<file path="src/rtl/mmio_rx_port.sv">
// Memory-mapped receive port: link words go into a FIFO that the processor reads through DATA/STATUS/CTRL.
// Optional macro MMIO_RX_DROP_EN: the link is never back-pressured and words that arrive while the FIFO is full are dropped.
module mmio_rx_port #(
  parameter logic [15:0] BASE_ADDR = 16'hFF00,
  parameter int          DEPTH     = 8
) (
  input  logic        clk,
  input  logic        rst,
  input  logic [15:0] address_rw,
  input  logic [15:0] data_in,
  input  logic        memory_write_enable,
  output logic [15:0] data_out,
  output logic        sel,
  input  logic [15:0] link_data,
  input  logic        link_valid,
  output logic        link_ready,
  output logic        rx_irq
);

  localparam int AW = (DEPTH > 1) ? $clog2(DEPTH) : 1;
  localparam int CW = AW + 1;

  logic [15:0]   mem [DEPTH];
  logic [AW-1:0] rd_ptr;
  logic [AW-1:0] wr_ptr;
  logic [AW-1:0] wr_idx;
  logic [CW-1:0] count;
  logic          overflow;
  logic          ready_en;

  logic [15:0] offset;
  logic        empty;
  logic        full;
  logic        ctrl_wr;
  logic        flush;
  logic        pop;
  logic        clr_ovf;
  logic        push;
  logic        store;
  logic        ovf_set;
  logic [15:0] status;
  logic        unused_data_bits;

  // Window offset; wraps naturally in 16 bits so the compare stays one-sided.
  assign offset = address_rw - BASE_ADDR;
  assign sel    = (offset < 16'd3);

  assign empty  = (count == '0);
  assign full   = (count == CW'(DEPTH));
  assign rx_irq = !empty;

  // Link handshake: a word transfers on a rising edge where link_valid && link_ready.
  // ready_en stays low until the first edge after reset is released.
`ifdef MMIO_RX_DROP_EN
  assign link_ready = ready_en;
`else
  assign link_ready = ready_en && !full;
`endif

  assign ctrl_wr = memory_write_enable && (offset == 16'd2);
  assign flush   = ctrl_wr && data_in[2];
  assign pop     = ctrl_wr && data_in[0] && !empty && !flush;
  assign clr_ovf = ctrl_wr && data_in[1];
  assign push    = link_valid && link_ready;
  assign store   = push && (flush || !full || pop);
  assign wr_idx  = flush ? '0 : wr_ptr;
  assign unused_data_bits = &{1'b0, data_in[15:3]};

`ifdef MMIO_RX_DROP_EN
  assign ovf_set = push && !store;
`else
  assign ovf_set = 1'b0;
`endif

  always_ff @(posedge clk or negedge rst) begin
    if (!rst) begin
      rd_ptr   <= '0;
      wr_ptr   <= '0;
      count    <= '0;
      overflow <= 1'b0;
      ready_en <= 1'b0;
    end else begin
      ready_en <= 1'b1;
      if (flush) begin
        rd_ptr <= '0;
        wr_ptr <= store ? AW'(1) : '0;
        count  <= store ? CW'(1) : '0;
      end else begin
        if (pop)   rd_ptr <= rd_ptr + AW'(1);
        if (store) wr_ptr <= wr_ptr + AW'(1);
        count <= count + CW'(store) - CW'(pop);
      end
      if (ovf_set)      overflow <= 1'b1;
      else if (clr_ovf) overflow <= 1'b0;
    end
  end

  // Storage needs no reset: count and pointers decide what is valid.
  always_ff @(posedge clk) begin
    if (store) mem[wr_idx] <= link_data;
  end

  assign status = {8'(count), 5'b0, overflow, full, empty};

  always_comb begin
    data_out = 16'h0000;
    case (offset)
      16'd0:   data_out = empty ? 16'h0000 : mem[rd_ptr];
      16'd1:   data_out = status;
      default: data_out = 16'h0000;
    endcase
  end

endmodule

</file>
<file path="config.mk">
export PLATFORM = asap7
export DESIGN_NAME = mmio_rx_port
export DESIGN_NICKNAME = d
export VERILOG_FILES = /design/src/rtl/mmio_rx_port.sv
export SDC_FILE = /design/constraint.sdc
export NUM_CORES = 1
export LEC_CHECK = 0
export BUFFER_PORTS_ARGS = -buffer_cell BUFx4_ASAP7_75t_R
export CAP_MARGIN = 20
export CORE_UTILIZATION = 30
export CORNER = TC
export CTS_CLUSTER_DIAMETER = 15
export DETAILED_ROUTE_END_ITERATION = 12
export PLACE_DENSITY_LB_ADDON = 0.2
export SYNTH_ARGS = -nofsm -noshare
export SYNTH_HDL_FRONTEND = slang
export SYNTH_SLANG_ARGS = --single-unit
</file>
<file path="constraint.sdc">
# times in ps, capacitances in fF
create_clock -name clk -period 365 [get_ports clk]
set_clock_uncertainty 15 [all_clocks]
set_input_delay 36.5 -clock clk [delete_from_list [all_inputs] [get_ports clk]]
set_output_delay 36.5 -clock clk [all_outputs]
set_load 2 [all_outputs]
</file>
# Yosys cells after proc, flatten, opt, wreduce, memory -nomap -nowiden
# Memories as Yosys holds them, arrays and structs flattened.
# Index checks and enable logic that the tools add are counted.
[word_totals]
reg_bits = 11
ramBits = 128
in_bits = 52
output_inout_bits = 19
mem_count = 1
[mem_list]
columns = ["name", "words", "word_bits", "read_ports", "rd_clocked_by_memory_dff", "write_ports", "line", "rtl"]
rows = [
  ["mem", 8, 16, 1, 0, 1, "23", "logic [15:0] mem [DEPTH];"],
]
[op_classes]
addsub = 5
n_lt_le_gt_ge = 1
eq_ne = 3
mux = 12
reduce_logical = 17
[op_table]
columns = ["op", "n"]
rows = [
  ["$pmux 16 s2", 1],
  ["$eq 16x1->1 const B", 1],
  ["$eq 16x2->1 const B", 1],
  ["$logic_not 16->1", 1],
  ["$lt 16x2->1 const B", 1],
  ["$mux 16", 1],
  ["$sub 16x16->16 const B", 1],
  ["$mux 3", 5],
  ["$logic_and 1x1->1", 8],
  ["$add 3x1->3 const B", 2],
  ["$add 4x1->4", 1],
  ["$eq 4x4->1 const B", 1],
  ["$logic_not 4->1", 1],
  ["$mux 1", 4],
  ["$mux 4", 1],
  ["$reduce_bool 2->1", 2],
  ["$sub 4x1->4", 1],
  ["$logic_not 1->1", 3],
  ["$logic_or 1x1->1", 2],
]

# Longest topological paths before layout
# Gate-level depths: netlist (run 1).
[depth]
ltp_word = 11
depth_mapped = 10

# Worst setup path after synthesis (run 1)
# No wires, ideal clock.
[synth_path]
path_kind = "register to register"
start = "register count[1]"
end = "register count[2]"
arrival_ps = 337.0
path_slack_ps = -10.3
stages_incl_launch_ff = 10
n_path_buf = 0
synth_period_minus_slack_ps = 375.3
path_cell_list = "DFFASRHQNx1 -> AND4x1 -> OR4x1 -> NOR3x1 -> XNOR2x2 -> NAND2x1 -> FAx1 -> XNOR2x2 -> XNOR2x2 -> NOR2x1"
[synth_via]
elab_chain_cells = 9
[synth_rtl]
columns = ["item", "line", "rtl"]
rows = [
  ["start: declaration", "27", "logic [CW-1:0] count;"],
  ["start signal: assignment", "87", "count <= store ? CW'(1) : '0;"],
  ["start signal: assignment", "91", "count <= count + CW'(store) - CW'(pop);"],
  ["$logic_not 4->1", "48", "assign empty = (count == '0);"],
  ["$logic_not 1->1", "62", "assign pop = ctrl_wr && data_in[0] && !empty && !flush;"],
  ["$logic_and 1x1->1 (2 in a row)", "62", ""],
  ["$logic_or 1x1->1", "65", "assign store = push && (flush || !full || pop);"],
  ["$logic_and 1x1->1", "65", ""],
  ["$add 4x1->4", "91", ""],
  ["$sub 4x1->4 (*)", "91", ""],
  ["$mux 4 (*)", "84", "if (flush) begin"],
]
# Mark *: on every way between the ends. The rest lies on a longest branch, timed or not.
# A chain may end at the register's enable or synchronous reset.

# Worst setup path after layout (run 1)
[layout_path]
start = "register rd_ptr[0]"
end = "output port data_out[0]"
[layout_via]
elab_chain_cells = 3
[layout_rtl]
columns = ["item", "line", "rtl"]
rows = [
  ["start: declaration", "24", "logic [AW-1:0] rd_ptr;"],
  ["start signal: assignment", "89", "if (pop) rd_ptr <= rd_ptr + AW'(1);"],
  ["$mem_v2 8x16", "--", ""],
  ["$mux 16", "108", "16'd0: data_out = empty ? 16'h0000 : mem[rd_ptr];"],
  ["$pmux 16 s2", "107", "case (offset)"],
  ["end: declaration", "12", "output logic [15:0] data_out,"],
]
# Every way passes these cells.

==> summary.md, run 1 <==
| Metric | Value |
|---|---|
| Outcome | `finished, violations left` |
| Failing checks | `setup timing` |
| Ys async rst share | `0.0791` |
| Area leader, netlist | `DFFHQNx1` |
| Total core area | `342 sq um` |
| Die width | `20.7 um` |
| Synthesized area per cell | `0.122 sq um` |
| Cell count after synthesis | `861` |
| First-pass GRT wire length | `3980 um` |
| Int Pwr | `0.00155 W` |
| Ant diodes | `0` |
| Crit Path Category | `flop to output port` |
| Buffers on Ports | `56` |
| Mapped cell area | `105 sq um` |
| Number of fill cells | `1676` |
| Placed wire-length estimate | `1730 um` |
| Synthesis-to-layout area growth | `19.2%` |
| H-tree levels | `4` |
| Drt drc | `0` |
| Critical Path Start | `rd_ptr[0]` |
| TritonCTS clock tree | `built` |
| Layout Cells excl Fill | `1126` |
| WP data required | `314 ps` |
| Worst slew pin tran | `142 ps` |
| Placed cell count | `1054` |
| Max-Cap Viols | `0` |
| Via-to-Cell Ratio | `7.17` |
| DRT Pass-1 Iters | `4` |
| Arrival time at the worst endpoint | `346 ps` |
| Hold Startpoint | `link_data[11]` |
| Slew headroom | `0.556` |
| Die Ht | `20.7 um` |
| M3 wire len | `1320 um` |
| Setup TNS | `-402 ps` |
| Synth Flop Type | `DFFHQNx1` |
| TritonCTS Buffers | `17` |
| Fraction of layout cells with a size suffix above 1 | `0.403` |
| Critical path cell sequence | `BUFx6f > BUFx12f > NAND2x1 > OA211x2 > OR3x1 > AO32x1 > BUFx4f` |
| Synth unique cells | `32` |
| GRT Util Overall | `0.0756` |
| Max-slew violations | `0` |
| P_sw | `0.000666 W` |
| Die area | `428 sq um` |
| Final WS setup | `-32.4 ps` |
| Combinational Power Share | `0.348` |
| WL/cell | `2.40 um` |
| Worst Path Buf+Inv | `3` |
| Fmax | `2520 MHz` |
| CP top delay family | `buffers and inverters` |
| Slowest cell on crit path | `DFFASRHQNx1` |
| Worst Reg-to-Reg Cells | `8` |
| Path length in cells of the critical path | `7` |
| DP Worst Slack | `5.49 ps` |
| Part of the power in registers | `0.446` |
| Hold depth | `4` |
| Clock power frac | `0.206` |
| ANT nets after route | `0` |
| I/O pin count | `71` |
| Gpl congestion | `0.539` |
| Final Hold Fails | `0` |
| Clock Tree Root | `BUFx4` |
| WHS | `4.41 ps` |
| Switch share | `0.301` |
| Crit start category | `flop` |
| Yosys warns | `1` |
| Ranking of synthesized cells by area | `DFFHQNx1 (36%), OR3x1 (9.7%), OA211x2 (9.2%)` |
| Clk sinks | `139` |
| Rows | `68` |
| R2R Setup Slk | `22 ps` |
| Clk Latency, worst-skew pair | `84 ps` |
| M4 WL | `182 um` |
| Synth top area share | `0.356` |
| Worst R2R End | `mem[2][12]` |
| Initial core utilization | `0.306` |
| Min-Delay Path Class | `input port to flop` |
| Tmin final | `397 ps` |
| Max VDD drop | `3.82 mV` |
| Leakage | `122 nW` |
| Pin count of the biggest net entering global routing | `43` |
| CP endpoint | `data_out[0]` |
| Clock slew at reported path FFs | `16 ps` |
| Clock Tree Buf Depth | `2` |
| Seq/Total Area, Yosys | `0.396` |
| Final setup vio count | `16` |
| Final core utilization | `0.365` |
| Top cells by count, synth | `INVx1 (146), DFFHQNx1 (128), OR3x1 (116), OA211x2 (83), OA21x2 (82)` |
| Worst-path maximum fanout | `13` |
| DRC violation total after the first TritonRoute iteration | `204` |
| Synth Register Bits | `139` |
| WL final | `2710 um` |
| Number of global-route vias before repair | `7116` |
| Reg2reg start | `count[2]` |
| Most frequent cell after synthesis | `INVx1` |
| Via Count | `8073` |
| Nets | `1030` |
| Max stage delay on crit path | `67 ps` |
| DRT M2 WL | `1150 um` |
| Period utilization | `1.09` |
| Aggregate global routing overflow | `0` |
| RSZ-0062 raised after global routing | `yes` |
| PwrDens | `17700 mW/mm^2` |
| Worst Setup End Kind | `output port` |
-- through the flow --
stage	total power, W	cell area (sq um)
2_1_floorplan	0.00166	105
3_3_place_gp	0.00177	115
3_5_place_dp	0.00177	115
4_1_cts	0.00222	124
5_1_grt	0.00228	125
6_report	0.00221	125
-- cell families (layout without fill, tap and decap cells) --
| logic type | after synthesis | count (layout) | synth area share |
|---|---|---|---|
| AOI/OAI and AO/OA | 229 | 229 | 0.240 |
| buffers and inverters | 205 | 323 | 0.108 |
| and+or+nand+nor | 278 | 278 | 0.240 |
| other | 1 | 12 | 0.000418 |
| xor gates and xnor gates | 8 | 8 | 0.0124 |
| adders and majority gates | 1 | 1 | 0.00195 |
| DFF | 139 | 139 | 0.396 |
-- cells in the final DEF, fill, tap and decap left out, types with 19 or more instances in the layout --
master	n
AO21x2	30
BUFx3	35
AO21x1	20
BUFx10	19
BUFx4	49
NAND2x1	68
AND3x1	50
OR3x1	116
INVx1	146
DFFHQNx1	128
OA21x2	82
BUFx2	30
OA211x2	83
-- timing repair --
| item | CTS | global route |
|---|---|---|
| hold buffers | 23 | 7 |
| pin swaps | 7 | 3 |
| resized for setup | 37 | 4 |
| cloned | 4 | 2 |
| setup buffers | 4 | 1 |
| hold endpoints to repair | 129 | 9 |
| setup endpoints to repair | 16 | 16 |
-- per-layer routing --
layer  share of wire  global-route usage
M2              0.42               0.180
M3              0.49               0.152
M4             0.067              0.0173
M5             0.020              0.0175
M6                 0                   0
M7                 0                   0
-- registers in the layout (all words and copies together) (netlist names) --
| signal | cells |
|---|---|
| mem | 128 |
| count | 4 |
| rd_ptr | 3 |
| wr_ptr | 3 |
| ready_en | 1 |
-- power by group through the flow --
stage	registers [W]	clock network [W]	logic, W
5_1_grt	0.000999	0.000475	0.000810
3_3_place_gp	0.00101	0	0.000759
2_1_floorplan	0.00100	0	0.000655
6_report	0.000988	0.000456	0.000771
3_5_place_dp	0.00101	0	0.000761
4_1_cts	0.000990	0.000459	0.000770
-- area by class of cell --
class / count / area, sq um / share of cell area
Timing Repair Buffer: 145 / 15.2 / 0.122
Inverter: 146 / 6.39 / 0.0512
Multi-Input combinational cell: 516 / 51.9 / 0.415
Clock buffer: 21 / 4.24 / 0.0340
Sequential cell: 139 / 41.5 / 0.332
Tap cell: 136 / 3.97 / 0.0318
Tie cell: 12 / 0.525 / 0.00420
Clock inverter: 11 / 1.18 / 0.00946
-- worst register-to-register path: stages, from the launching register on --
cell,delay [ps]
DFFASRHQNx1,63
BUFx3,30
AND3x1,21
AO211x2,27
BUFx3,26
OR3x2,61
NOR2x1,24
BUFx3,34
OA21x2,30
-- how the worst min path moves through the flow --
stage            endpoint  slack [ps]
4_1_cts         mem[1][2]           1
3_5_place_dp     count[3]          26
2_1_floorplan    count[0]         0.3
6_report       mem[4][11]           4
3_3_place_gp     count[3]          26
5_1_grt        mem[4][11]        0.03
Note: power is estimated with default switching activity, not from simulation.
==> run 2: changes to the inputs <==
--- a/config.mk
+++ b/config.mk
@@ -15,3 +15,4 @@
 export SYNTH_ARGS = -nofsm -noshare
 export SYNTH_HDL_FRONTEND = slang
 export SYNTH_SLANG_ARGS = --single-unit
+export TNS_END_PERCENT = 20
==> summary.md, run 2 (synthesis results as in run 1) <==
| Metric | Value |
|---|---|
| Die width | `20.7 um (unchanged)` |
| Setup TNS | `-440 ps (-38.1 ps)` |
| Number of global-route vias before repair | `7116 (unchanged)` |
| M4 WL | `174 um (-4.4%)` |
| Commonest non-fill, non-tap cells in the layout | `INVx1 (146), DFFHQNx1 (128), OR3x1 (116)` |
| Tmin final | `397 ps (-0.314 ps)` |
| Die Ht | `20.7 um (unchanged)` |
| Clk sinks | `139 (unchanged)` |
| Max reg flops | `128 (unchanged)` |
| Min-Delay Endpoint | `mem[4][11]` |
| Commonest non-fill, non-tap cell in the layout | `INVx1` |
| Total core area | `342 sq um (unchanged)` |
| R2R Setup Slk | `22 ps (about the same)` |
| WL final | `2700 um (-0.22%)` |
| TritonCTS Buffers | `17 (unchanged)` |
| Rows | `68 (unchanged)` |
| Reg2reg start | `count[2]` |
| Leading registers by flop count | `mem: 128 flops, count: 4 flops` |
| I/O pin count | `71 (unchanged)` |
| WL/cell | `2.40 um (-0.22%)` |
| Worst R2R End | `mem[2][12]` |
| M3 wire len | `1320 um (-0.53%)` |
| Crit Path Category | `flop to output port` |
| Aggregate global routing overflow | `0 (unchanged)` |
| Leakage | `121 nW (-0.53%)` |
| Clock slew at reported path FFs | `16 ps (about the same)` |
| CP top delay family | `buffers and inverters` |
| Max VDD drop | `3.82 mV (-0.12%)` |
| Number of fill cells | `1678 (+0.12%)` |
| Clock Tree Buf Depth | `2 (unchanged)` |
| Initial core utilization | `0.306 (unchanged)` |
| Hold Startpoint | `link_data[11]` |
| Worst Path Buf+Inv | `3 (unchanged)` |
| Via-to-Cell Ratio | `7.14 (-0.43%)` |
| Worst Reg-to-Reg Cells | `8 (unchanged)` |
| Final WS setup | `-32.0 ps (+0.314 ps)` |
| PwrDens | `17800 mW/mm^2 (+0.11%)` |
| Gpl congestion | `0.539 (unchanged)` |
| Nets | `1030 (unchanged)` |
| First-pass GRT wire length | `3980 um (about the same)` |
| Slew headroom | `0.555 (about the same)` |
| DP Worst Slack | `5.49 ps (unchanged)` |
| Final Hold Fails | `0 (unchanged)` |
| Worst Setup End Kind | `output port` |
| Placed cell count | `1054 (unchanged)` |
| Via Count | `8038 (-0.43%)` |
| Synthesis-to-layout area growth | `19.0%` |
| DRT M2 WL | `1160 um (+0.87%)` |
| Largest reg by FF count | `mem` |
| TritonCTS clock tree | `built` |
| Max-Cap Viols | `0 (unchanged)` |
| Critical path cell sequence | `BUFx6f > BUFx12f > NAND2x1 > OA211x2 > OR3x1 > AO32x1 > BUFx4f` |
| DRT Pass-1 Iters | `4 (unchanged)` |
| Min-Delay Path Class | `input port to flop` |
| Outcome | `finished, violations left` |
| Buffers on Ports | `56 (unchanged)` |
| DRC violation total after the first TritonRoute iteration | `172 (-16%)` |
| H-tree levels | `4 (unchanged)` |
| Period utilization | `1.09 (about the same)` |
| Clock Tree Root | `BUFx4` |
| Arrival time at the worst endpoint | `346 ps (about the same)` |
| Fraction of layout cells with a size suffix above 1 | `0.403 (unchanged)` |
| Crit start category | `flop` |
| Worst-path maximum fanout | `13 (unchanged)` |
| Fmax | `2520 MHz (about the same)` |
| RSZ-0062 raised after global routing | `yes` |
| Max-slew violations | `0 (unchanged)` |
| WP data required | `314 ps (about the same)` |
| Highest metal used | `M5` |
| Failing checks | `setup timing` |
| Final setup vio count | `16 (unchanged)` |
| Layout Cells excl Fill | `1126 (unchanged)` |
| Worst slew pin tran | `142 ps (+0.160 ps)` |
| Placed wire-length estimate | `1730 um (unchanged)` |
| Hold depth | `4 (unchanged)` |
| Max stage delay on crit path | `67 ps (about the same)` |
| Clk Latency, worst-skew pair | `85 ps (about the same)` |
| Pin count of the biggest net entering global routing | `43 (unchanged)` |
| Slowest cell on crit path | `DFFASRHQNx1` |
| Reg area | `41.5 sq um (unchanged)` |
| Die area | `428 sq um (unchanged)` |
| Multi-input combinational cell area | `51.9 sq um (unchanged)` |
| GRT Util Overall | `0.0756 (about the same)` |
| Drt drc | `0 (unchanged)` |
| ANT nets after route | `0 (unchanged)` |
| Ant diodes | `0 (unchanged)` |
-- run 2: how the worst max path moves through the flow --
stage | depth (start not counted) | endpoint | start
final | 7 | data_out[0] | rd_ptr[0]
after global routing | 8 | data_out[0] | rd_ptr[0]
after CTS | 8 | data_out[0] | rd_ptr[0]
after detailed placement | 10 | count[2] | address_rw[0]
after global placement | 10 | count[2] | address_rw[0]
after floorplan | 9 | count[2] | count[1]
-- run 2: worst min-delay path, cell delays in order --
cell    delay (ps)
BUFx2           15
BUFx4           29
AND3x1          17
AO21x2          20
-- run 2: repair_timing --
item                       in CTS  in global routing
setup endpoints to repair      16                 16
pin swaps                       8                  3
hold endpoints to repair      129                  9
hold buffers                   23                  7
resized for setup              30                  3
cloned                          4                  2
setup buffers                   4                  0
-- run 2: power by group --
group	total [W]	internal [W]	switching [W]
clock network	0.000455	0.000255	0.000200
registers	0.000988	0.000873	0.000115
logic	0.000771	0.000420	0.000351
-- run 2: layout make-up --
type                       instances  area share
sequential                       139       0.333
clock buffer                      21      0.0340
inverter                         146      0.0512
tap                              136      0.0318
timing repair buffer             145       0.121
clock inverter                    11     0.00947
tie                               12     0.00421
multi-input combinational        516       0.416
-- run 2: through the flow --
step / hold WS [ps] / total power (W) / utilization / area, sq um
CTS: 1.04 / 0.00222 / 0.362 / 124
detailed placement: 25.8 / 0.00177 / 0.336 / 115
global placement: 25.6 / 0.00177 / 0.336 / 115
finish: 3.98 / 0.00221 / 0.365 / 125
global route: 0.0308 / 0.00228 / 0.365 / 125
floorplan: 0.337 / 0.00166 / - / 105
-- run 2: layer usage --
metal	global-route usage	up-vias
M7	0	-
M6	0	0
M5	0.0175	0
M4	0.0172	49
M3	0.152	340
M2	0.180	4506
M1	-	3143
==> run 3: changes to the inputs <==
--- a/config.mk
+++ b/config.mk
@@ -5,6 +5,7 @@
 export SDC_FILE = /design/constraint.sdc
 export NUM_CORES = 1
 export LEC_CHECK = 0
+export ABC_AREA = 1
 export BUFFER_PORTS_ARGS = -buffer_cell BUFx4_ASAP7_75t_R
 export CAP_MARGIN = 20
 export CORE_UTILIZATION = 30
==> summary.md, run 3 <==
| Metric | Value |
|---|---|
| DP Worst Slack | `2.25 ps (-3.24 ps)` |
| WP data required | `314 ps (about the same)` |
| Cell count after synthesis | `852 (-1.0%)` |
| Commonest non-fill, non-tap cells in the layout | `DFFHQNx1 (128), NAND2x1 (125), OAI21x1 (106)` |
| Number of fill cells | `1741 (+3.8%)` |
| Nets | `1033 (+0.29%)` |
| Ranking of synthesized cells by area | `DFFHQNx1 (34%), OAI21x1 (11%), NAND2x1 (10%)` |
| Max stage delay on crit path | `68 ps (about the same)` |
| Slew headroom | `0.674 (+0.119)` |
| Drt drc | `0 (unchanged)` |
| Clock Tree Buf Depth | `2 (unchanged)` |
| Layout Cells excl Fill | `1133 (+0.62%)` |
| Tmin final | `403 ps (+5.52 ps)` |
| Path length in cells of the critical path | `9 (+2)` |
| Gpl congestion | `0.567 (+5.1%)` |
| Die Ht | `21.0 um (+1.6%)` |
| TritonCTS clock tree | `built` |
| Most frequent CP cell | `AO21x1` |
| Leakage | `120 nW (-1.1%)` |
| Worst Setup End Kind | `output port` |
| Worst Path Buf+Inv | `3 (unchanged)` |
| Pin count of the biggest net entering global routing | `34 (-21%)` |
| Total power | `0.00224 W (+1.1%)` |
| RSZ-0062 raised after global routing | `yes` |
| Clk Latency, worst-skew pair | `85 ps (about the same)` |
| Via-to-Cell Ratio | `6.82 (-4.5%)` |
| Clock slew at reported path FFs | `16 ps (about the same)` |
| Top cells by count, synth | `DFFHQNx1 (128), NAND2x1 (125), INVx1 (108), OAI21x1 (106), AO21x1 (73)` |
| Worst slew pin tran | `104 ps (-37.9 ps)` |
| Number of global-route vias before repair | `6911 (-2.9%)` |
| Most frequent cell after synthesis | `DFFHQNx1` |
| Placed cell count | `1044 (-0.95%)` |
| CP top delay family | `compound AO/OA/AOI/OAI gates` |
| Min-Delay Path Class | `input port to flop` |
| Synth Flop Type | `DFFHQNx1` |
| Synth top area share | `0.344 (-0.0124)` |
| Failing checks | `setup timing` |
| WL final | `2620 um (-3.1%)` |
| H-tree levels | `4 (unchanged)` |
| Buffers on Ports | `56 (unchanged)` |
| Largest reg by FF count | `mem` |
| Rows | `70 (+2.9%)` |
| Initial core utilization | `0.303 (-0.00325)` |
| Max reg flops | `128 (unchanged)` |
| Placed wire-length estimate | `1810 um (+4.5%)` |
| Seq/Total Area, Yosys | `0.382 (-0.0138)` |
| Max-slew violations | `0 (unchanged)` |
| Synthesis-to-layout area growth | `20.2%` |
| PwrDens | `17200 mW/mm^2 (-3.4%)` |
| Reg2reg start | `count[1]` |
| DRT Pass-1 Iters | `4 (unchanged)` |
| Arrival time at the worst endpoint | `351 ps (+6 ps)` |
| Max VDD drop | `4.23 mV (+11%)` |
| Hold Startpoint | `link_data[9]` |
| Total core area | `358 sq um (+4.7%)` |
| Aggregate global routing overflow | `0 (unchanged)` |
| Final WS setup | `-37.6 ps (-5.52 ps)` |
| Crit start category | `flop` |
| Area leader, netlist | `DFFHQNx1` |
| Fmax | `2480 MHz (-1.4%)` |
| Worst-path maximum fanout | `11 (-2)` |
| First-pass GRT wire length | `3950 um (-0.63%)` |
| Final Hold Fails | `0 (unchanged)` |
| Commonest non-fill, non-tap cell in the layout | `DFFHQNx1` |
| DRC violation total after the first TritonRoute iteration | `138 (-20%)` |
| WL/cell | `2.31 um (-3.7%)` |
| Synthesized area per cell | `0.127 sq um (+4.7%)` |
| Critical Path Start | `rd_ptr[0]` |
| Synth unique cells | `37 (+16%)` |
| ANT nets after route | `0 (unchanged)` |
| Period utilization | `1.10 (+0.0151)` |
| Max-Cap Viols | `0 (unchanged)` |
| Clock Tree Root | `BUFx4` |
| Via Count | `7727 (-3.9%)` |
| Worst Reg-to-Reg Cells | `11 (+3)` |
| Ant diodes | `0 (unchanged)` |
| Clk sinks | `139 (unchanged)` |
| Ys async rst share | `0.0791 (unchanged)` |
| Die area | `442 sq um (+3.3%)` |
| Die width | `21.0 um (+1.6%)` |
| Slowest cell on crit path | `DFFASRHQNx1` |
| GRT Util Overall | `0.0734 (-0.00215)` |
| Yosys warns | `1 (unchanged)` |
| TritonCTS Buffers | `17 (unchanged)` |
| Mapped cell area | `109 sq um (+3.6%)` |
| Crit Path Category | `flop to output port` |
| Outcome | `finished, violations left` |
| Final setup vio count | `16 (unchanged)` |
| I/O pin count | `71 (unchanged)` |
| Synth Register Bits | `139 (unchanged)` |
| Leading registers by flop count | `mem: 128 flops, count: 4 flops` |
| Fraction of layout cells with a size suffix above 1 | `0.278 (-0.125)` |
| Critical path cell sequence | `BUFx3 > BUFx12f > NOR2x1 > AO21x1 > AOI22x1 > OA21x2 > AO21x1 > OAI22x1 > BUFx4f` |
| Hold depth | `4 (unchanged)` |
## run 3: changes by cell type after synthesis, sizes merged, moves of 14 or more
| cell | change |
|---|---|
| OR3 | -109 |
| OAI21 | +104 |
| OA211 | -74 |
| NAND2 | +62 |
| AND3 | -46 |
| OA21 | -38 |
| INV | -33 |
| OR4 | +28 |
| AOI21 | +25 |
| AO21 | +23 |
| NOR2 | +22 |
| AO221 | +15 |
| NOR3 | +14 |
## run 3: cell type report
| cell class | count | area [sq um] | share of cell area |
|---|---|---|---|
| clock buffers | 27 | 5.82 | 0.0446 |
| clock inverters | 5 | 0.394 | 0.00302 |
| inverters | 113 | 5.16 | 0.0396 |
| multi-input cells | 540 | 57.2 | 0.438 |
| flip-flops and latches | 139 | 41.5 | 0.318 |
| well taps | 140 | 4.08 | 0.0313 |
| tie cells | 12 | 0.525 | 0.00402 |
| repair buffers | 157 | 15.8 | 0.121 |
## run 3: worst reg2reg max path: stages (launching register included)
cell	delay, ps
DFFASRHQNx1	59
BUFx3	25
AND3x4	31
AOI21x1	18
NAND2x2	29
INVx4	20
NAND2x2	22
NOR2x2	32
NAND2x1	24
BUFx10	32
NAND2x1	24
OAI21x1	10
## run 3: cells by family after synthesis
| kind of cell | share of synthesized area |
|---|---|
| other cells | 0.000403 |
| compound gates | 0.290 |
| flops | 0.382 |
| simple gates | 0.230 |
| xor+xnor | 0.00296 |
| fa+ha+maj | 0.00188 |
| buf+inv | 0.0922 |
## run 3: worst paths after layout
check / end / slack [ps]
worst max-delay path: data_out[9] / -38
min in group asynchronous: count[0] / 6
worst max register to register: mem[2][13] / 9
worst min-delay path: mem[7][9] / 3
worst min register to register: mem[1][12] / 38
max in group asynchronous: wr_ptr[0] / 305
## run 3: where the power goes
| group | switching [W] | internal, W | total (W) |
|---|---|---|---|
| sequential | 0.000118 | 0.000847 | 0.000965 |
| combinational | 0.000418 | 0.000328 | 0.000747 |
| clock | 0.000189 | 0.000338 | 0.000527 |
## run 3: routing by layer
metal	vias up	GRT usage	wire length (um)
M6	0	0	0
M7	-	0	0
M3	256	0.138	1230
M2	4322	0.187	1200
M5	0	0.0158	51
M4	58	0.0178	136
M1	3091	-	-
## run 3: repair_timing
item                                    in CTS  in global routing
setup buffers                               11                  1
pin swaps                                   14                  3
cloned                                       0                  1
endpoints found under the hold margin      109                  3
endpoints found under the setup margin      17                 22
gates resized for setup                     37                 12
hold buffers                                42                  2
## run 3: metrics by stage
step | setup TNS (ps) | hold slack (ps) | cell area, sq um | util
final | -449 | 2.74 | 130 | 0.364
after global routing | -679 | 0.0952 | 130 | 0.364
after CTS | -488 | 0.0322 | 130 | 0.362
after detailed placement | 0 | 26.7 | 118 | 0.330
after global placement | 0 | 26.8 | 118 | 0.330
after floorplan | 0 | 0.337 | 109 | -
